==> config.mk <==
export PLATFORM = ihp-sg13g2
export DESIGN_NAME = ifft_frame_ctrl
export DESIGN_NICKNAME = d
export VERILOG_FILES = /design/src/rtl/ifft_pkg.sv /design/src/rtl/ifft_cfg_fifo.sv /design/src/rtl/ifft_frame_ctrl.sv
export SDC_FILE = /design/constraint.sdc
export NUM_CORES = 1
export LEC_CHECK = 0
export BUFFER_PORTS_ARGS = -buffer_cell sg13g2_buf_2
export CORE_AREA = 25 25 290 188
export CTS_CLUSTER_SIZE = 8
export DETAILED_ROUTE_END_ITERATION = 8
export DIE_AREA = 0 0 315 213
export GPL_TIMING_DRIVEN = 0
export PLACE_DENSITY = 0.58
export SYNTH_ARGS = -nofsm -noshare
export SYNTH_HDL_FRONTEND = slang
export SYNTH_HIERARCHICAL = 1
export SYNTH_SLANG_ARGS = --single-unit
==> constraint.sdc <==
create_clock -name aclk -period 3.35 [get_ports aclk]
set_input_delay 0.8375 -clock aclk [delete_from_list [all_inputs] [get_ports aclk]]
set_output_delay 0.8375 -clock aclk [all_outputs]
set_load 0.1 [all_outputs]
==> src/rtl/ifft_pkg.sv <==
// ifft_pkg: shared config layout, state encoding and core config packing for the IFFT frame controller
package ifft_pkg;
  localparam int MIN_LOG2N = 3;
  localparam int NFFT_LSB = 0;
  localparam int CP_LSB = 8;
  typedef enum logic [1:0] {CFG_SEND, RUN, PEND} cfg_state_t;
  function automatic logic [23:0] pack_cfg(input logic [4:0] log2n, input logic [15:0] cp,
                                           input int cp_w, input logic inverse, input logic [5:0] scale);
    logic [23:0] mask;
    mask = (24'd1 << cp_w) - 24'd1;
    return (24'(log2n) << NFFT_LSB) | ((24'(cp) & mask) << CP_LSB) |
           (24'(!inverse) << (CP_LSB + cp_w)) | (24'(scale) << (CP_LSB + cp_w + 1));
  endfunction
endpackage

==> src/rtl/ifft_cfg_fifo.sv <==
// ifft_cfg_fifo: 2-deep FIFO of per-frame {log2n, cp_len} used to size output frames
module ifft_cfg_fifo #(
  parameter int W = 11
) (
  input  logic         aclk,
  input  logic         areset,
  input  logic         push,
  input  logic [W-1:0] din,
  input  logic         pop,
  output logic [W-1:0] dout,
  output logic         empty
);
  logic [W-1:0] mem [2];
  logic wr_ptr, rd_ptr, do_push, do_pop;
  logic [1:0] cnt;
  assign do_pop = pop & (cnt != 2'd0);
  assign do_push = push & ((cnt != 2'd2) | do_pop);
  assign dout = mem[rd_ptr];
  assign empty = cnt == 2'd0;
  always_ff @(posedge aclk) begin
    if (areset) begin
      wr_ptr <= 1'b0;
      rd_ptr <= 1'b0;
      cnt <= 2'd0;
    end else begin
      if (do_push) begin
        mem[wr_ptr] <= din;
        wr_ptr <= ~wr_ptr;
      end
      if (do_pop) rd_ptr <= ~rd_ptr;
      cnt <= cnt + 2'(do_push) - 2'(do_pop);
    end
  end
endmodule

==> src/rtl/ifft_frame_ctrl.sv <==
// ifft_frame_ctrl: config loader, input tlast regeneration and framing checks around a vendor FFT core
module ifft_frame_ctrl
  import ifft_pkg::*;
#(
  parameter int DATA_W = 16,
  parameter int MAX_LOG2N = 6,
  parameter int DEF_LOG2N = 3,
  parameter int DEF_CP = 4,
  parameter logic [5:0] DEF_SCALE = 6'b000100,
  parameter int CNT_W = 16
) (
  input  logic                  aclk,
  input  logic                  areset,
  input  logic [4:0]            cfg_log2n,
  input  logic [MAX_LOG2N-1:0]  cfg_cp_len,
  input  logic                  cfg_inverse,
  input  logic [5:0]            cfg_scale,
  input  logic                  cfg_req,
  output logic                  cfg_busy,
  output logic                  cfg_err,
  input  logic [2*DATA_W-1:0]   s_axis_data_tdata,
  input  logic                  s_axis_data_tvalid,
  input  logic                  s_axis_data_tlast,
  output logic                  s_axis_data_tready,
  output logic [23:0]           core_cfg_tdata,
  output logic                  core_cfg_tvalid,
  input  logic                  core_cfg_tready,
  output logic [2*DATA_W-1:0]   core_in_tdata,
  output logic                  core_in_tvalid,
  output logic                  core_in_tlast,
  input  logic                  core_in_tready,
  input  logic [2*DATA_W-1:0]   core_out_tdata,
  input  logic [7:0]            core_out_tuser,
  input  logic                  core_out_tvalid,
  input  logic                  core_out_tlast,
  output logic                  core_out_tready,
  output logic [2*DATA_W-1:0]   m_axis_data_tdata,
  output logic [7:0]            m_axis_data_tuser,
  output logic                  m_axis_data_tvalid,
  output logic                  m_axis_data_tlast,
  input  logic                  m_axis_data_tready,
  output logic [DATA_W-1:0]     m_axis_real_unsigned,
  output logic                  err_early,
  output logic                  err_late,
  output logic                  err_out_len,
  output logic [CNT_W-1:0]      frames_out
);
  cfg_state_t state, next_state;
  logic [4:0] act_log2n, pend_log2n, f_log2n, q_log2n;
  logic [MAX_LOG2N-1:0] act_cp, pend_cp, f_cp, q_cp, in_cnt, n_m1;
  logic act_inv, pend_inv, req_legal, req_ok, req_bad, gate, in_hs, last_beat, out_hs, out_end, f_empty;
  logic [5:0] act_scale, pend_scale;
  logic [MAX_LOG2N:0] out_cnt;
  assign req_legal = cfg_log2n >= 5'(MIN_LOG2N) && cfg_log2n <= 5'(MAX_LOG2N) &&
                     32'(cfg_cp_len) < (32'd1 << cfg_log2n);
  assign req_ok = state == RUN && cfg_req && req_legal;
  assign req_bad = state == RUN && cfg_req && !req_legal;
  assign n_m1 = MAX_LOG2N'((32'd1 << act_log2n) - 32'd1);
  assign last_beat = in_cnt == n_m1;
  assign in_hs = s_axis_data_tvalid & s_axis_data_tready;
  always_ff @(posedge aclk) state <= areset ? CFG_SEND : next_state;
  // a pending config is applied only once the current input frame has fully drained
  always_comb begin
    next_state = state == CFG_SEND ? (core_cfg_tready ? RUN : CFG_SEND) :
                 state == RUN      ? (req_ok ? PEND : RUN) :
                 (in_cnt == '0 && !in_hs) ? CFG_SEND : PEND;
  end
  always_comb begin
    core_cfg_tvalid = state == CFG_SEND;
    cfg_busy = state != RUN;
    gate = state == RUN || (state == PEND && in_cnt != '0);
  end
  always_ff @(posedge aclk) begin
    if (areset) begin
      act_log2n <= 5'(DEF_LOG2N);
      act_cp <= MAX_LOG2N'(DEF_CP);
      act_inv <= 1'b1;
      act_scale <= DEF_SCALE;
      pend_log2n <= '0;
      pend_cp <= '0;
      pend_inv <= 1'b0;
      pend_scale <= '0;
    end else begin
      if (req_ok) begin
        pend_log2n <= cfg_log2n;
        pend_cp <= cfg_cp_len;
        pend_inv <= cfg_inverse;
        pend_scale <= cfg_scale;
      end
      if (state == PEND && next_state == CFG_SEND) begin
        act_log2n <= pend_log2n;
        act_cp <= pend_cp;
        act_inv <= pend_inv;
        act_scale <= pend_scale;
      end
    end
  end
  assign core_cfg_tdata = pack_cfg(act_log2n, 16'(act_cp), MAX_LOG2N, act_inv, act_scale);
  assign s_axis_data_tready = core_in_tready & gate;
  assign core_in_tvalid = s_axis_data_tvalid & gate;
  assign core_in_tdata = s_axis_data_tdata;
  assign core_in_tlast = last_beat;
  assign core_out_tready = m_axis_data_tready;
  assign m_axis_data_tdata = core_out_tdata;
  assign m_axis_data_tuser = core_out_tuser;
  assign m_axis_data_tvalid = core_out_tvalid;
  assign m_axis_data_tlast = core_out_tlast;
  assign m_axis_real_unsigned = {~core_out_tdata[2*DATA_W-1], core_out_tdata[2*DATA_W-2:DATA_W]};
  assign out_hs = core_out_tvalid & m_axis_data_tready;
  // output frames are sized by the config their input frame was accepted under
  ifft_cfg_fifo #(.W(5 + MAX_LOG2N)) u_fifo (
    .aclk(aclk),
    .areset(areset),
    .push(in_hs & last_beat),
    .din({act_log2n, act_cp}),
    .pop(out_hs & core_out_tlast),
    .dout({q_log2n, q_cp}),
    .empty(f_empty)
  );
  assign f_log2n = f_empty ? act_log2n : q_log2n;
  assign f_cp = f_empty ? act_cp : q_cp;
  assign out_end = 32'(out_cnt) == (32'd1 << f_log2n) + 32'(f_cp) - 32'd1;
  always_ff @(posedge aclk) begin
    if (areset) begin
      in_cnt <= '0;
      out_cnt <= '0;
      frames_out <= '0;
      cfg_err <= 1'b0;
      err_early <= 1'b0;
      err_late <= 1'b0;
      err_out_len <= 1'b0;
    end else begin
      cfg_err <= req_bad;
      err_early <= in_hs & s_axis_data_tlast & !last_beat;
      err_late <= in_hs & !s_axis_data_tlast & last_beat;
      err_out_len <= out_hs & (core_out_tlast ? !out_end : out_end);
      if (in_hs) in_cnt <= last_beat ? '0 : in_cnt + MAX_LOG2N'(1);
      if (out_hs) out_cnt <= (core_out_tlast | out_end) ? '0 : out_cnt + (MAX_LOG2N + 1)'(1);
      if (out_hs & core_out_tlast) frames_out <= frames_out + CNT_W'(1);
    end
  end
endmodule

==> ihp-sg13g2_excerpts/config.mk <==
# Excerpt of ihp-sg13g2/config.mk
# The design's config.mk overrides what is set with ?=.
export DONT_USE_CELLS += \
sg13g2_lgcp_1 \
sg13g2_sighold \
sg13g2_slgcp_1 \
sg13g2_dfrbp_2
export CORE_MARGIN ?= 17.5
export PLACE_DENSITY ?= 0.65
export MIN_ROUTING_LAYER    ?= Metal2
export MAX_ROUTING_LAYER    ?= Metal5
==> ihp-sg13g2_excerpts/tech.lef <==
# Excerpt of ihp-sg13g2/lef/sg13g2_tech.lef
LAYER Metal1
  TYPE ROUTING ;
  DIRECTION HORIZONTAL ;
  PITCH 0.42 ;
  WIDTH 0.16 ;
END Metal1
LAYER Metal2
  TYPE ROUTING ;
  DIRECTION VERTICAL ;
  PITCH 0.48 ;
  WIDTH 0.20 ;
END Metal2
LAYER Metal3
  TYPE ROUTING ;
  DIRECTION HORIZONTAL ;
  PITCH 0.42 ;
  WIDTH 0.20 ;
END Metal3
LAYER Metal4
  TYPE ROUTING ;
  DIRECTION VERTICAL ;
  PITCH 0.48 ;
  WIDTH 0.20 ;
END Metal4
LAYER Metal5
  TYPE ROUTING ;
  DIRECTION HORIZONTAL ;
  PITCH 0.42 ;
  WIDTH 0.20 ;
END Metal5
# Excerpt of ihp-sg13g2/lef/sg13g2_stdcell.lef
SITE CoreSite
  CLASS CORE ;
  SIZE 0.48 BY 3.78 ;
END CoreSite
==> ihp-sg13g2_excerpts/setRC.tcl <==
# Excerpt of ihp-sg13g2/setRC.tcl
# Resistance in kohm and capacitance in pF, per um of wire. Final timing uses extracted values instead.
set_layer_rc -layer Metal2 -resistance 2.53519E-03 -capacitance 1.69121E-04
set_layer_rc -layer Metal3 -resistance 1.54329E-03 -capacitance 1.82832E-04
set_layer_rc -layer Metal4 -resistance 6.31424E-04 -capacitance 1.66454E-04
set_layer_rc -layer Metal5 -resistance 6.84051E-04 -capacitance 8.57431E-05
set_wire_rc -signal -resistance 2.07259E-03 -capacitance 1.73072E-04
set_wire_rc -clock -resistance 2.48603E-03 -capacitance 1.44812E-04
==> ihp-sg13g2_excerpts/cells.lib <==
/* Parts of the Liberty data used for synthesis and timing (excerpt, values as in the source).
   Cells: for some kinds of gate, the type with the most total area after synthesis of run 1. It
   also covers part of the worst setup path after layout of run 1. Some of that path's arcs have
   their delay table, in full. Where several tables fit an arc's edges, the slowest sets its delay;
   tables that set no delay on this path are left out. The other tables are samples, cut to their
   first index points. Other cells, attributes and tables are omitted. */
/* ihp-sg13g2/lib/sg13g2_stdcell_typ_1p20V_25C.lib */
library (sg13g2_stdcell_typ_1p20V_25C) {
  delay_model : table_lookup;
  capacitive_load_unit (1,pf);
  leakage_power_unit : "1pW";
  time_unit : "1ns";
  voltage_unit : "1V";
  input_threshold_pct_fall : 50;
  input_threshold_pct_rise : 50;
  nom_temperature : 25;
  nom_voltage : 1.2;
  output_threshold_pct_fall : 50;
  output_threshold_pct_rise : 50;
  slew_lower_threshold_pct_fall : 20;
  slew_lower_threshold_pct_rise : 20;
  slew_upper_threshold_pct_fall : 80;
  slew_upper_threshold_pct_rise : 80;
  operating_conditions (sg13g2_stdcell_typ_1p20V_25C) {
    process : 1;
    temperature : 25;
    voltage : 1.2;
  }
  lu_table_template (TIMING_DELAY_7x7ds1) {
    variable_1 : input_net_transition;
    variable_2 : total_output_net_capacitance;
  }
  power_lut_template (passive_POWER_7x1ds1) {
    variable_1 : input_transition_time;
  }
  cell (sg13g2_a21oi_1) {
    area : 9.072;
    cell_leakage_power : 114.477;
    pin (Y) {
      direction : "output";
      function : "!((A1*A2)+B1)";
    }
    pin (A1) {
      direction : "input";
      capacitance : 0.00301392;
    }
    pin (A2) {
      direction : "input";
      capacitance : 0.00304949;
    }
    pin (B1) {
      direction : "input";
      capacitance : 0.00287829;
    }
  }
  cell (sg13g2_a221oi_1) {
    area : 14.5152;
    pin (Y) {
      direction : "output";
      function : "!((A1*A2)+(B1*B2)+C1)";
      timing () {
        related_pin : "C1";
        timing_sense : negative_unate;
        timing_type : combinational;
        when : "(!A1 * !A2 * B1 * !B2)";
        cell_rise (TIMING_DELAY_7x7ds1) {
          index_1 ("0.0186, 0.0966, 0.174, 0.3294, 0.6408, 1.263, 2.5074");
          index_2 ("0.001, 0.0234, 0.039, 0.0648, 0.108, 0.18, 0.3");
          values ( \
            "0.0608354, 0.227885, 0.341697, 0.529318, 0.843513, 1.36626, 2.23792", \
            "0.0892334, 0.26018, 0.37449, 0.563122, 0.87719, 1.40026, 2.27207", \
            "0.109292, 0.292247, 0.406441, 0.594483, 0.909389, 1.43285, 2.30499", \
            "0.137198, 0.353747, 0.473468, 0.66322, 0.977477, 1.50082, 2.3732", \
            "0.175883, 0.451569, 0.591102, 0.796462, 1.11776, 1.64131, 2.51338", \
            "0.228116, 0.588272, 0.763505, 1.01112, 1.37087, 1.91693, 2.78838", \
            "0.29925, 0.771963, 1.00366, 1.3207, 1.76815, 2.39893, 3.33436" \
          );
        }
      }
    }
    pin (A1) {
      direction : "input";
      capacitance : 0.00296655;
    }
    pin (A2) {
      direction : "input";
      capacitance : 0.00300247;
    }
    pin (B1) {
      direction : "input";
      capacitance : 0.00292453;
    }
    pin (B2) {
      direction : "input";
      capacitance : 0.00302059;
    }
    pin (C1) {
      direction : "input";
      capacitance : 0.0028559;
    }
  }
  cell (sg13g2_buf_1) {
    area : 7.2576;
    cell_leakage_power : 110.317;
    pin (X) {
      direction : "output";
      function : "A";
    }
    pin (A) {
      direction : "input";
      capacitance : 0.00226339;
    }
  }
  cell (sg13g2_buf_4) {
    area : 14.5152;
    pin (X) {
      direction : "output";
      function : "A";
      timing () {
        related_pin : "A";
        timing_sense : positive_unate;
        timing_type : combinational;
        cell_fall (TIMING_DELAY_7x7ds1) {
          index_1 ("0.0186, 0.0966, 0.174, 0.3294, 0.6408, 1.263, 2.5074");
          index_2 ("0.001, 0.0936, 0.156, 0.2592, 0.432, 0.72, 1.2");
          values ( \
            "0.0624446, 0.126646, 0.162059, 0.219971, 0.3164, 0.47678, 0.744084", \
            "0.0998451, 0.165055, 0.200625, 0.258456, 0.354944, 0.515315, 0.782426", \
            "0.124525, 0.191821, 0.227359, 0.285247, 0.381483, 0.541902, 0.809068", \
            "0.159644, 0.231784, 0.267445, 0.325087, 0.421314, 0.581694, 0.848629", \
            "0.206049, 0.287523, 0.324136, 0.381138, 0.476863, 0.636349, 0.903047", \
            "0.260422, 0.356317, 0.393672, 0.451581, 0.546171, 0.704788, 0.970741", \
            "0.316414, 0.433542, 0.476436, 0.536923, 0.632485, 0.792146, 1.05667" \
          );
        }
      }
    }
    pin (A) {
      direction : "input";
      capacitance : 0.00370215;
    }
  }
  cell (sg13g2_dfrbpq_1) {
    area : 48.9888;
    cell_leakage_power : 510.516;
    pin (Q) {
      direction : "output";
      function : "IQ";
    }
    pin (CLK) {
      direction : "input";
      capacitance : 0.00276968;
      internal_power () {
        rise_power (passive_POWER_7x1ds1) {
          index_1 ("0.0186, 0.0966");
          values ( \
            "0.0110468, 0.0106605" \
          );
        }
      }
    }
    pin (D) {
      direction : "input";
      capacitance : 0.00141962;
    }
    pin (RESET_B) {
      direction : "input";
      capacitance : 0.00508666;
    }
    ff (IQ,IQN) {
      clear : "RESET_B'";
      clocked_on : "CLK";
      next_state : "D";
    }
  }
  cell (sg13g2_mux2_1) {
    area : 18.144;
    cell_leakage_power : 246.339;
    pin (X) {
      direction : "output";
      function : "(!S*A0)+(S*A1)";
    }
    pin (A0) {
      direction : "input";
      capacitance : 0.00278055;
    }
    pin (A1) {
      direction : "input";
      capacitance : 0.00288461;
    }
    pin (S) {
      direction : "input";
      capacitance : 0.00505031;
    }
  }
  cell (sg13g2_nand2_1) {
    area : 7.2576;
    cell_leakage_power : 81.2456;
    pin (Y) {
      direction : "output";
      function : "!(A*B)";
    }
    pin (A) {
      direction : "input";
      capacitance : 0.00288593;
    }
    pin (B) {
      direction : "input";
      capacitance : 0.00297812;
    }
  }
  cell (sg13g2_nor3_2) {
    area : 16.3296;
    pin (Y) {
      direction : "output";
      function : "!(A+B+C)";
      timing () {
        related_pin : "C";
        timing_sense : negative_unate;
        timing_type : combinational;
        cell_rise (TIMING_DELAY_7x7ds1) {
          index_1 ("0.0186, 0.0966, 0.174, 0.3294, 0.6408, 1.263, 2.5074");
          index_2 ("0.001, 0.0468, 0.078, 0.1296, 0.216, 0.36, 0.6");
          values ( \
            "0.0462979, 0.253526, 0.390759, 0.617562, 0.997037, 1.62928, 2.68308", \
            "0.0695274, 0.282839, 0.420789, 0.648393, 1.02916, 1.66096, 2.71514", \
            "0.0837911, 0.313448, 0.451341, 0.678827, 1.05892, 1.69223, 2.74592", \
            "0.103388, 0.372808, 0.514885, 0.74282, 1.1224, 1.75539, 2.80949", \
            "0.131708, 0.469908, 0.631673, 0.872589, 1.25616, 1.88833, 2.94145", \
            "0.171893, 0.606864, 0.806901, 1.08925, 1.50625, 2.1514, 3.20189", \
            "0.229713, 0.794729, 1.05377, 1.40776, 1.91268, 2.63493, 3.73142" \
          );
        }
      }
    }
    pin (A) {
      direction : "input";
      capacitance : 0.00575969;
    }
    pin (B) {
      direction : "input";
      capacitance : 0.0057518;
    }
    pin (C) {
      direction : "input";
      capacitance : 0.00557185;
    }
  }
}
### Cells and area after synthesis of run 1, for the excerpt's cell types

Cells by type
* dfrbpq_1: count 98, area 4800.9 µm²
* mux2_1: count 58, area 1052.4 µm²
* buf_1: count 135, area 979.8 µm²
* nand2_1: count 102, area 740.3 µm²
* a21oi_1: count 67, area 607.8 µm²
* a221oi_1: count 13, area 188.7 µm²
* nor3_2: count 4, area 65.3 µm²
* buf_4: count 4, area 58.1 µm²
* other types (29): count 402, area 4043.9 µm²
* all cells: count 883, area 12537.1 µm²

### Worst setup path after layout of run 1, arc by arc

Extracted parasitics: loads include the wires, and delays are computed at the effective capacitance, not at the whole load.

* kind: register to register
* clock arrival at the launching flip-flop: 0.3054 ns

Arc by arc
* dfrbpq_2: pins CLK to Q, transitions rise to fall, input wire delay 0.0000 ns, input transition 0.0293 ns, load capacitance 0.0383 pF, cell delay 0.2222 ns, arrival at the output 0.5276 ns
* nor2_2: pins A to Y, transitions fall to rise, input wire delay 0.0008 ns, input transition 0.0713 ns, load capacitance 0.0187 pF, cell delay 0.1118 ns, arrival at the output 0.6401 ns
* buf_8: pins A to X, transitions rise to rise, input wire delay 0.0004 ns, input transition 0.0974 ns, load capacitance 0.0260 pF, cell delay 0.1038 ns, arrival at the output 0.7442 ns
* buf_4: pins A to X, transitions rise to rise, input wire delay 0.0006 ns, input transition 0.0293 ns, load capacitance 0.0629 pF, cell delay 0.1266 ns, arrival at the output 0.8715 ns
* buf_8: pins A to X, transitions rise to rise, input wire delay 0.0000 ns, input transition 0.0772 ns, load capacitance 0.0138 pF, cell delay 0.0893 ns, arrival at the output 0.9608 ns
* buf_2: pins A to X, transitions rise to rise, input wire delay 0.0001 ns, input transition 0.0231 ns, load capacitance 0.0519 pF, cell delay 0.1352 ns, arrival at the output 1.0962 ns
* buf_2: pins A to X, transitions rise to rise, input wire delay 0.0002 ns, input transition 0.1123 ns, load capacitance 0.0334 pF, cell delay 0.1487 ns, arrival at the output 1.2451 ns
* buf_4: pins A to X, transitions rise to rise, input wire delay 0.0001 ns, input transition 0.0787 ns, load capacitance 0.0482 pF, cell delay 0.1415 ns, arrival at the output 1.3867 ns
* nand3b_1: pins A_N to Y, transitions rise to rise, input wire delay 0.0010 ns, input transition 0.0640 ns, load capacitance 0.0069 pF, cell delay 0.0914 ns, arrival at the output 1.4790 ns
* nand2_1: pins A to Y, transitions rise to fall, input wire delay 0.0000 ns, input transition 0.0655 ns, load capacitance 0.0115 pF, cell delay 0.0932 ns, arrival at the output 1.5723 ns
* buf_2: pins A to X, transitions fall to fall, input wire delay 0.0000 ns, input transition 0.0812 ns, load capacitance 0.0141 pF, cell delay 0.1080 ns, arrival at the output 1.6803 ns
* buf_2: pins A to X, transitions fall to fall, input wire delay 0.0001 ns, input transition 0.0352 ns, load capacitance 0.0532 pF, cell delay 0.1374 ns, arrival at the output 1.8179 ns
* a221oi_1: pins A2 to Y, transitions fall to rise, input wire delay 0.0004 ns, input transition 0.0903 ns, load capacitance 0.0080 pF, cell delay 0.2093 ns, arrival at the output 2.0276 ns
* o21ai_1: pins A2 to Y, transitions rise to fall, input wire delay 0.0001 ns, input transition 0.1647 ns, load capacitance 0.0052 pF, cell delay 0.0961 ns, arrival at the output 2.1237 ns
* a221oi_1: pins A1 to Y, transitions fall to rise, input wire delay 0.0000 ns, input transition 0.0562 ns, load capacitance 0.0057 pF, cell delay 0.1630 ns, arrival at the output 2.2868 ns
* nand4_1: pins B to Y, transitions rise to fall, input wire delay 0.0000 ns, input transition 0.1388 ns, load capacitance 0.0072 pF, cell delay 0.1599 ns, arrival at the output 2.4467 ns
* or4_1: pins A to X, transitions fall to fall, input wire delay 0.0001 ns, input transition 0.1222 ns, load capacitance 0.0045 pF, cell delay 0.2325 ns, arrival at the output 2.6793 ns
* a221oi_1: pins C1 to Y, transitions fall to rise, input wire delay 0.0000 ns, input transition 0.0463 ns, load capacitance 0.0077 pF, cell delay 0.1212 ns, arrival at the output 2.8006 ns
* nand4_1: pins A to Y, transitions rise to fall, input wire delay 0.0001 ns, input transition 0.1612 ns, load capacitance 0.0071 pF, cell delay 0.1524 ns, arrival at the output 2.9531 ns
* buf_4: pins A to X, transitions fall to fall, input wire delay 0.0001 ns, input transition 0.1282 ns, load capacitance 0.0272 pF, cell delay 0.1282 ns, arrival at the output 3.0814 ns
* nor3_2: pins C to Y, transitions fall to rise, input wire delay 0.0011 ns, input transition 0.0378 ns, load capacitance 0.0239 pF, cell delay 0.1561 ns, arrival at the output 3.2386 ns
* nor3_1: pins A to Y, transitions rise to fall, input wire delay 0.0001 ns, input transition 0.1836 ns, load capacitance 0.0041 pF, cell delay 0.0909 ns, arrival at the output 3.3295 ns

* data arrival time: 3.3296 ns
* data required time: 3.5280 ns
* path slack: 0.1984 ns

==> metrics.md, run 1 <==
| Metric | Value |
|---|---|
| Antenna cell count | `0` |
| Num CTS Buffers | `17` |
| Startpoint type of the worst setup path | `register` |
| Status | `complete, but fails checks` |
| Post-Place Cells | `1,182` |
| Critical path required time | `3530 ps` |
| Rows | `42` |
| XOR/XNOR Fraction of Synth Area | `0.04168` |
| Overall Global Routing Usage | `0.06682` |
| VDD IR max | `6.675 mV` |
| Core Region | `41,990 um2` |
| Worst Setup Path Type | `register to register` |
| Sequential power share | `0.518` |
| Max_slew headroom | `0.8459` |
| Setup TNS | `0 ps` |
| Routed WL | `34.82 mm` |
| Min Tclk post-route | `3152 ps` |
| Tap Cells | `0` |
| WL/cell | `28.31 um` |
| Pint | `2384 uW` |
| Max Slew Vio Count | `0` |
| Seq cells post-synth | `98` |
| Dpl ws | `-429.9 ps` |
| CTS tree | `built` |
| Initial DRC count | `255` |
| IO Pins | `240` |
| Compound-Gate Fraction of Synth Area | `0.1257` |
| H-tree depth | `4` |
| RSZ-0062 raised after global routing | `no` |
| GRT Residual Overflow | `0` |
| Largest family of logic cells by synthesized area | `simple AND/OR/NAND/NOR gates` |
| Clock sinks | `98` |
| WP data arrival | `3330 ps` |
| Vias in the first global route | `6,888` |
| CTS Buffer Depth | `2` |
| PnR worst setup slack | `198.4 ps` |
| Max-Cap Viols | `0` |
| Worst-case clock skew | `5.542 ps` |
| Syn_area_per_cell | `14.20 um2` |
| Fin crit share | `0.9408` |
| Die X | `315 um` |
| Pre-antenna DRT Iters | `6` |
| Die Footprint | `67,100 um2` |
| Seq/Total Area, Yosys | `0.3829` |
| GPL Wtd Cong | `0.4978` |
| Pleak | `1.689 uW` |
| Main synth FF type | `dfrbpq_1` |
| Pwr dens | `190.8 nW/um2` |
| Area Overhead vs Synth | `27.93%` |
| Synthesized area | `12,540 um2` |
| Layout Cells excl Fill | `1,230` |
| P_sw | `674.8 uW` |
| Clock Latency Late Sink | `310 ps` |
| Initial antenna violation count | `0` |
| Initial Util | `0.2986` |
| Failing checks | `fanout limit` |
| Final Hold Violating Endpoints | `0` |
| Switch share | `0.2205` |
| Fraction of layout cells with a size suffix above 1 | `0.1886` |
| Clk pwr share | `0.361` |
| Max Freq | `317.3 MHz` |
| CP max FO | `8` |
| Root buffer cell | `buf_8` |
| Die Height | `213 um` |
| Worst-margin pin slew | `386.4 ps` |
| Synth unique cells | `37` |
| Setup violators final | `0` |
| HP Class | `register to register` |
| First-pass GRT wire length | `50.37 mm` |
| Multiplexer share of the synthesized area | `0.08871` |
| Hold Slack | `275.1 ps` |
| CTS clk-pin slew, worst paths | `30 ps` |
| DR vias | `6,586` |
| DR DRC count | `0` |
| Comb power frac | `0.121` |
| Util after Layout | `0.3820` |
| Post-route ant nets | `0` |
| Largest net degree at the start of global routing | `17` |
| Yosys warns | `4` |
| Post-DR vias/cell | `5.354` |
| Hold_buf cts | `0` |
| Hpwl dp | `29.61 mm` |
| Max-fanout violation count | `1` |
| Crit. End Element | `register` |
| Final #Nets | `1,318` |
| Port Buffer Count | `162` |
| Syn Inst Count | `883` |
| Post-synthesis simple-gate area fraction | `0.2410` |
[routing by layer]
layer   wire length [um]  share of wire  global-route usage  up-vias
Metal4               422          0.012           0.0007049        8
Metal5               113         0.0032           0.0005638        -
Metal1                 -              -                   -     3536
Metal3             16450           0.47              0.1215       75
Metal2             17830           0.51              0.1465     2967
[critical path, cell delays in order, from the launching register on]
cell and delay, ps:
dfrbpq_2 220, nor2_2 110, buf_8 100, buf_4 130
buf_8 90, buf_2 140, buf_2 150, buf_4 140
nand3b_1 90, nand2_1 90, buf_2 110, buf_2 140
a221oi_1 210, o21ai_1 100, a221oi_1 160, nand4_1 160
or4_1 230, a221oi_1 120, nand4_1 150, buf_4 130
nor3_2 160, nor3_1 90
[final timing paths]
check	to	cells after the start	slack, ps	start
setup reg to reg	out_cnt[2]	21	200	u_fifo/cnt[1]
hold / removal	pend_log2n[3]	1	280	pend_log2n[3]
hold reg to reg	pend_log2n[3]	1	280	pend_log2n[3]
setup / recovery	out_cnt[2]	21	200	u_fifo/cnt[1]
[cell type report]
cell class	instances	area (um2)
plain buffers	153	1334
clock buffers	17	749.3
clock inverters	14	76.20
fillers	2776	25950
inverters	26	141.5
multi-input cells	602	6256
flip-flops and latches	98	4806
tie cells	104	754.8
repair buffers	216	1921
[per-stage QoR]
stage	power, uW	area [um2]
6_report	3060	16040
5_1_grt	3146	16040
4_1_cts	3080	15930
3_5_place_dp	1969	15000
3_3_place_gp	1965	14740
2_1_floorplan	1887	13270
[cells by family (layout without fill, tap and decap cells)]
group           Yosys count  in the layout
flops                    98             98
buf+inv                 180            426
other cells               3            104
compound gates          157            157
simple gates            348            348
mux                      61             61
xor+xnor                 36             36
[layout by cell type (no fill, tap or decap), drive strengths merged]
master  instances
or4             3
or2            12
nand3b          5
and4            4
a221oi         13
nor3           32
a21o           16
o21ai          50
tiehi          98
and3            5
inv            40
tielo           6
nor2           72
nand4          16
mux2           61
a22oi          10
nand2b         16
xor2           15
or3             6
xnor2          21
a21oi          68
nand2         102
and2           25
dfrbpq         98
nor4            4
buf           386
nor2b          27
nand3          19
[sequential cells by signal (all words and copies together), names as in the netlist, 2 cells and up, named ones only]
register    flops
pend_log2n      5
frames_out     16
act_scale       6
in_cnt          6
out_cnt         7
act_log2n       5
u_fifo/cnt      2
pend_cp         6
state           2
pend_scale      6
act_cp          6
u_fifo/mem     22
[cell usage after synthesis (10+ instances only)]
cell type / instances / area (um2)
and2_1: 25 / 226.8
mux2_1: 58 / 1052
nor2b_1: 27 / 244.9
nand4_1: 16 / 174.2
a22oi_1: 10 / 108.5
a221oi_1: 13 / 188.7
buf_1: 135 / 979.8
a21oi_1: 67 / 607.8
nand2_1: 102 / 740.3
nor2_1: 72 / 522.5
xnor2_1: 21 / 304.8
nand2b_1: 13 / 117.9
nand3_1: 19 / 172.4
a21o_1: 16 / 203.2
o21ai_1: 50 / 453.6
or2_1: 11 / 99.79
xor2_1: 15 / 217.7
dfrbpq_1: 98 / 4801
nor3_1: 28 / 254.0
inv_1: 26 / 141.5
[power groups by stage]
| stage | logic [uW] | registers, uW | clock network [uW] |
|---|---|---|---|
| global placement | 365 | 1600 | 0 |
| global route | 388 | 1580 | 1170 |
| floorplan | 282 | 1610 | 0 |
| detailed placement | 370 | 1600 | 0 |
| finish | 371 | 1580 | 1100 |
| CTS | 371 | 1580 | 1130 |
[repair_timing]
item                                    4_1_cts  5_1_grt
resized for setup                             6       14
cloned                                        0        0
endpoints found under the setup margin        8        9
pin swaps                                     6        9
setup buffers                                 9        9
Power figures use the tool's default switching activity.
==> inputs of run 2 (changes only) <==
Clock period 3.35 ns to 3 ns, I/O delays scaled along.
==> metrics.md, run 2 (synthesis gave the netlist of run 1 again) <==
| Metric | Value |
|---|---|
| Status | `complete, but fails checks` |
| Failing checks | `fanout limit` |
| Final Hold Violating Endpoints | `0 (unchanged)` |
| Vias in the first global route | `6,894 (+0.087%)` |
| Clock sinks | `98 (unchanged)` |
| DR DRC count | `0 (unchanged)` |
| Post-layout instance area | `16,420 um2 (+2.4%)` |
| Hold_buf cts | `0 (unchanged)` |
| GPL Wtd Cong | `0.4978 (unchanged)` |
| CTS clk-pin slew, worst paths | `30 ps (about the same)` |
| PnR worst setup slack | `144.9 ps (-53.49 ps)` |
| Routing usage on Metal2 | `0.1474 (+0.0008971)` |
| CTS tree | `built` |
| Area Overhead vs Synth | `30.96%` |
| Pint | `2663 uW (+12%)` |
| Largest Register | `u_fifo/mem` |
| Hold path endpoint | `pend_log2n[3]` |
| Metal3 usage | `0.1216 (about the same)` |
| Filler Cell Count | `2,759 (-0.61%)` |
| Largest register FFs | `22 (unchanged)` |
| HP Class | `register to register` |
| Max Freq | `350.3 MHz (+10%)` |
| Routed WL | `35.36 mm (+1.5%)` |
| Max-fanout violation count | `1 (unchanged)` |
| Setup TNS | `0 ps (unchanged)` |
| Post-route ant nets | `0 (unchanged)` |
| Num CTS Buffers | `17 (unchanged)` |
| Die Height | `213 um (unchanged)` |
| Comb power frac | `0.122 (about the same)` |
| Max-Cap Viols | `0 (unchanged)` |
| Worst reg2reg startpoint | `u_fifo/cnt[0]` |
| Critical path required time | `3190 ps (-340 ps)` |
| Most Crowded Layer GR | `Metal2` |
| Worst-margin pin slew | `394.6 ps (+8.179 ps)` |
| Core Region | `41,990 um2 (unchanged)` |
| Die X | `315 um (unchanged)` |
| Clock Latency Late Sink | `310 ps (about the same)` |
| DR vias | `6,669 (+1.3%)` |
| Commonest cells after routing, fill and taps aside | `183 x buf_1, 181 x buf_2, 100 x nand2_1` |
| Pwr dens | `208.3 nW/um2 (+9.2%)` |
| Startpoint type of the worst setup path | `register` |
| WHS Path Cells | `1 (unchanged)` |
| Initial DRC count | `276 (+8.2%)` |
| Min Tclk post-route | `2855 ps (-296.5 ps)` |
| CP max FO | `8 (unchanged)` |
| Fin crit share | `0.9517 (+0.01092)` |
| Hold path start | `pend_log2n[3]` |
| Overall Global Routing Usage | `0.06699 (+0.0001703)` |
| IO Pins | `240 (unchanged)` |
| First-pass GRT wire length | `50.53 mm (+0.31%)` |
| R2R depth | `22 (+4.8%)` |
| Root buffer cell | `buf_8` |
| Clk pwr share | `0.361 (about the same)` |
| Fraction of layout cells with a size suffix above 1 | `0.2077 (+0.01905)` |
| Layout Cells excl Fill | `1,252 (+1.8%)` |
| Top flop regs | `u_fifo/mem: 22 flops, frames_out: 16 flops, out_cnt: 7 flops` |
| Worst Setup Path Type | `register to register` |
| Dpl ws | `-779.9 ps (-350.0 ps)` |
| Die Footprint | `67,100 um2 (unchanged)` |
| Antenna cell count | `0 (unchanged)` |
| Largest net degree at the start of global routing | `17 (unchanged)` |
| Reg2Reg Setup Slack | `140 ps (-50 ps)` |
| Port Buffer Count | `162 (unchanged)` |
| Sequential power share | `0.517 (about the same)` |
| Tap Cells | `0 (unchanged)` |
| Placed Area | `15,000 um2 (unchanged)` |
| Hpwl dp | `29.61 mm (unchanged)` |
| Setup violators final | `0 (unchanged)` |
| Crit. End Element | `register` |
| Routing usage on Metal4 | `0.0005126 (-0.0001922)` |
| GRT Residual Overflow | `0 (unchanged)` |
| Rows | `42 (unchanged)` |
| Post-DR vias/cell | `5.327 (-0.52%)` |
| Post-Place Cells | `1,182 (unchanged)` |
| Worst-case clock skew | `5.530 ps (-0.01160 ps)` |
| WP data arrival | `3040 ps (-290 ps)` |
| Pleak | `1.672 uW (-1.0%)` |
| WL/cell | `28.24 um (-0.24%)` |
| Switch share | `0.2210 (+0.0005015)` |
| Max_slew headroom | `0.8426 (-0.003262)` |
| Tot Pwr | `3421 uW (+12%)` |
| Commonest non-fill, non-tap cell in the layout | `buf_1` |
| Initial antenna violation count | `0 (unchanged)` |
| Max Slew Vio Count | `0 (unchanged)` |
| CTS Buffer Depth | `2 (unchanged)` |
| Final #Nets | `1,340 (+1.7%)` |
| Initial Util | `0.2986 (unchanged)` |
| H-tree depth | `4 (unchanged)` |
| P_sw | `756.0 uW (+12%)` |
| Reg2reg end | `err_out_len` |
| VDD IR max | `7.458 mV (+12%)` |
| Pre-antenna DRT Iters | `4 (-2)` |
==> run 2: timing repair <==
action / in CTS / in global routing
pin swaps: 13 / 27
setup buffers: 13 / 29
resized for setup: 23 / 42
hold endpoints to repair: 0 / 0
setup endpoints to repair: 10 / 21
==> run 2: final cells by class <==
class                           instances  area [um2]  share of cell area
Buffer                                151        1328             0.08089
Multi-Input combinational cell        602        6330              0.3856
Tie cell                              104       754.8             0.04597
Sequential cell                        98        4806              0.2927
Inverter                               26       141.5            0.008620
Timing Repair Buffer                  240        2232              0.1359
Clock inverter                         14       76.20            0.004641
Clock buffer                           17       749.3             0.04564
==> run 2: worst max path at each step <==
stage	start	end	slack, ps	cells past startpoint
global placement	register	out_cnt[3]	-460	15
floorplan	act_log2n[1]	u_fifo/mem[0][7]	220	13
finish	u_fifo/cnt[0]	err_out_len	140	22
CTS	u_fifo/cnt[1]	out_cnt[3]	20	21
global route	register	out_cnt[5]	-50	20
detailed placement	u_fifo/cnt[1]	out_cnt[3]	-780	20
==> run 2: power groups by stage <==
stage	sequential [uW]	combinational (uW)	clock, uW
finish	1770	416	1240
global route	1770	435	1310
CTS	1770	415	1260
detailed placement	1790	413	0
global placement	1790	408	0
floorplan	1790	314	0
==> run 2: metal layers <==
| metal | routed length [um] | up-vias |
|---|---|---|
| Metal1 | - | 3581 |
| Metal2 | 18220 | 2974 |
| Metal3 | 16460 | 106 |
| Metal4 | 530 | 8 |
| Metal5 | 152 | - |
==> run 2: stage by stage <==
| stage | util | hold WS (ps) |
|---|---|---|
| after floorplan | - | 254.5 |
| after global placement | 0.3511 | 264.6 |
| after detailed placement | 0.3573 | 266.8 |
| after CTS | 0.3814 | 275.5 |
| after global routing | 0.3910 | 297.0 |
| final | 0.3910 | 274.5 |
==> run 2: critical path, stage by stage (launching register included) <==
cell and delay (ps):
dfrbpq_2 210, nor2_2 110, buf_8 110, buf_8 90, buf_8 80, buf_8 80, buf_8 80, buf_8 80
mux2_1 160, buf_1 80, buf_2 120, and2_1 110, nand4_1 120, a22oi_1 90, a221oi_1 120, nand4_1 150
or4_1 210, a221oi_1 120, nand4_1 160, buf_4 130, buf_1 80, nor2_1 80, mux2_1 170
==> inputs of run 3 (changes only) <==
Settings changed: CTS_BUF_LIST set to sg13g2_buf_16.
==> metrics.md, run 3 (synthesis gave the netlist of run 1 again) <==
| Metric | Value |
|---|---|
| Pwr dens | `208.8 nW/um2 (+0.24%)` |
| Commonest non-fill, non-tap cell in the layout | `buf_2` |
| Fraction of layout cells with a size suffix above 1 | `0.2077 (unchanged)` |
| Hold_buf cts | `0 (unchanged)` |
| CTS tree | `built` |
| Pleak | `1.673 uW (about the same)` |
| Startpoint type of the worst setup path | `register` |
| DR vias | `6,654 (-0.22%)` |
| Rows | `42 (unchanged)` |
| First-pass GRT wire length | `50.58 mm (+0.10%)` |
| Fin crit share | `0.9565 (+0.004845)` |
| VDD IR max | `3.866 mV (-48%)` |
| Worst-margin pin slew | `343.9 ps (-50.66 ps)` |
| Final Hold Violating Endpoints | `0 (unchanged)` |
| Crit. End Element | `register` |
| Max Slew Vio Count | `0 (unchanged)` |
| Pre-antenna DRT Iters | `4 (unchanged)` |
| Status | `complete, but fails checks` |
| Max-fanout violation count | `1 (unchanged)` |
| Initial antenna violation count | `0 (unchanged)` |
| Top flop regs | `u_fifo/mem: 22 flops, frames_out: 16 flops, out_cnt: 7 flops` |
| Setup violators final | `0 (unchanged)` |
| GPL Wtd Cong | `0.4978 (unchanged)` |
| Hold path start | `pend_log2n[3]` |
| Vias in the first global route | `6,914 (+0.29%)` |
| H-tree depth | `4 (unchanged)` |
| Hold path endpoint | `pend_log2n[3]` |
| Hpwl dp | `29.61 mm (unchanged)` |
| Critical path required time | `3100 ps (-90 ps)` |
| Area Overhead vs Synth | `31.35%` |
| Die Footprint | `67,100 um2 (unchanged)` |
| Overall Global Routing Usage | `0.06678 (-0.0002128)` |
| R2R depth | `22 (unchanged)` |
| Post-DR vias/cell | `5.315 (-0.22%)` |
| DR DRC count | `0 (unchanged)` |
| WL/cell | `28.13 um (-0.39%)` |
| Routed WL | `35.22 mm (-0.39%)` |
| Largest register FFs | `22 (unchanged)` |
| Routed wl Metal4 | `485 um (-8.5%)` |
| Tot Pwr | `3439 uW (+0.54%)` |
| Reg2Reg Setup Slack | `130 ps (about the same)` |
| CTS clk-pin slew, worst paths | `30 ps (about the same)` |
| Filler Cell Count | `2,748 (-0.40%)` |
| Die X | `315 um (unchanged)` |
| Routing usage on Metal2 | `0.1476 (about the same)` |
| Max_slew headroom | `0.8628 (+0.02021)` |
| Final #Nets | `1,340 (unchanged)` |
| Worst-case clock skew | `7.533 ps (+2.003 ps)` |
| Max Freq | `348.5 MHz (-0.51%)` |
| Metal3 usage | `0.1211 (-0.0005063)` |
| CTS Buffer Depth | `2 (unchanged)` |
| WP data arrival | `2970 ps (-70 ps)` |
| Clock sinks | `98 (unchanged)` |
| Largest Register | `u_fifo/mem` |
| Die Height | `213 um (unchanged)` |
| Largest net degree at the start of global routing | `17 (unchanged)` |
| DR WL Metal3 | `16.52 mm (+0.39%)` |
| Num CTS Buffers | `17 (unchanged)` |
| Routing usage on Metal4 | `0.00006408 (-0.0004485)` |
| HP Class | `register to register` |
| Failing checks | `fanout limit` |
| Antenna cell count | `0 (unchanged)` |
| IO Pins | `240 (unchanged)` |
| Initial Util | `0.2986 (unchanged)` |
| Root buffer cell | `buf_16` |
| Initial DRC count | `262 (-5.1%)` |
| Port Buffer Count | `162 (unchanged)` |
| Area of the multi-input gates | `6314 um2 (-0.26%)` |
| Metal2 WL | `18.13 mm (-0.49%)` |
| Worst Setup Path Type | `register to register` |
| Max-Cap Viols | `0 (unchanged)` |
| Worst reg2reg startpoint | `u_fifo/cnt[0]` |
| Post-route ant nets | `0 (unchanged)` |
| WHS Path Cells | `1 (unchanged)` |
| FF/Latch Area | `4806 um2 (unchanged)` |
| Tap Cells | `0 (unchanged)` |
| Most Crowded Layer GR | `Metal2` |
| GRT Residual Overflow | `0 (unchanged)` |
| Reg2reg end | `err_out_len` |
| CP max FO | `8 (unchanged)` |
| Util after Layout | `0.3922 (+0.001166)` |
| Core Region | `41,990 um2 (unchanged)` |
| Min Tclk post-route | `2870 ps (+14.53 ps)` |
| Clock Latency Late Sink | `220 ps (-90 ps)` |
| Commonest cells after routing, fill and taps aside | `183 x buf_2, 181 x buf_1, 100 x nand2_1` |
==> run 3: timing repair <==
| action | in CTS | in global routing |
|---|---|---|
| resized for setup | 23 | 39 |
| pin swaps | 14 | 26 |
| setup endpoints to repair | 11 | 17 |
| setup buffers | 18 | 24 |
==> run 3: worst max path at each step <==
| stage | startpoint | to | slack (ps) | depth (start not counted) |
|---|---|---|---|---|
| floorplan | act_log2n[1] | u_fifo/mem[0][7] | 220 | 13 |
| global placement | register | out_cnt[3] | -460 | 15 |
| detailed placement | u_fifo/cnt[1] | out_cnt[3] | -780 | 20 |
| CTS | u_fifo/cnt[1] | out_cnt[3] | 10 | 20 |
| global route | register | out_cnt[5] | -60 | 19 |
| finish | u_fifo/cnt[0] | err_out_len | 130 | 22 |
==> run 3: worst max-delay path, cell delays in order (launching register included) <==
cell	delay, ps
dfrbpq_2	210
nor2_2	100
buf_8	100
buf_8	90
buf_8	80
buf_8	80
buf_8	80
buf_8	80
nand3b_1	90
nand2_2	60
buf_2	100
buf_8	90
a221oi_1	180
o21ai_1	110
a221oi_1	180
nand4_1	150
or4_1	210
a221oi_1	120
nand4_1	160
buf_4	130
buf_1	80
nor2_1	80
mux2_1	170
==> run 3: per-layer routing <==
layer | up-vias | part of all wire
Metal3 | 90 | 0.47
Metal2 | 2977 | 0.51
Metal1 | 3581 | -
Metal4 | 6 | 0.014
Metal5 | - | 0.0024
==> run 3: report_power, final <==
| part | total, uW | internal, uW | switching [uW] |
|---|---|---|---|
| registers | 1770 | 1770 | 3.03 |
| logic | 416 | 83.6 | 332 |
| clock network | 1250 | 831 | 419 |
| total | 3440 | 2680 | 754 |
==> run 3: cell type report <==
type | count | area share
clock inverter | 14 | 0.004628
multi-input combinational | 602 | 0.3834
inverter | 26 | 0.008594
sequential | 98 | 0.2919
timing repair buffer | 239 | 0.1348
clock buffer | 17 | 0.04683
buffer | 152 | 0.08407
tie | 104 | 0.04584
==> run 3: per-stage QoR <==
| step | cells | hold slack, ps | setup TNS [ps] | worst slack [ps] | instance area (um2) |
|---|---|---|---|---|---|
| final | 1252 | 273.8 | 0 | 130.4 | 16470 |
| after detailed placement | 1182 | 266.8 | -8493 | -779.9 | 15000 |
| after floorplan | 984 | 254.5 | 0 | 223.3 | 13270 |
| after global routing | 1252 | 295.7 | -336.3 | -64.54 | 16470 |
| after CTS | 1230 | 274.3 | 0 | 14.51 | 16070 |
| after global placement | 1146 | 264.6 | -4611 | -458.8 | 14740 |
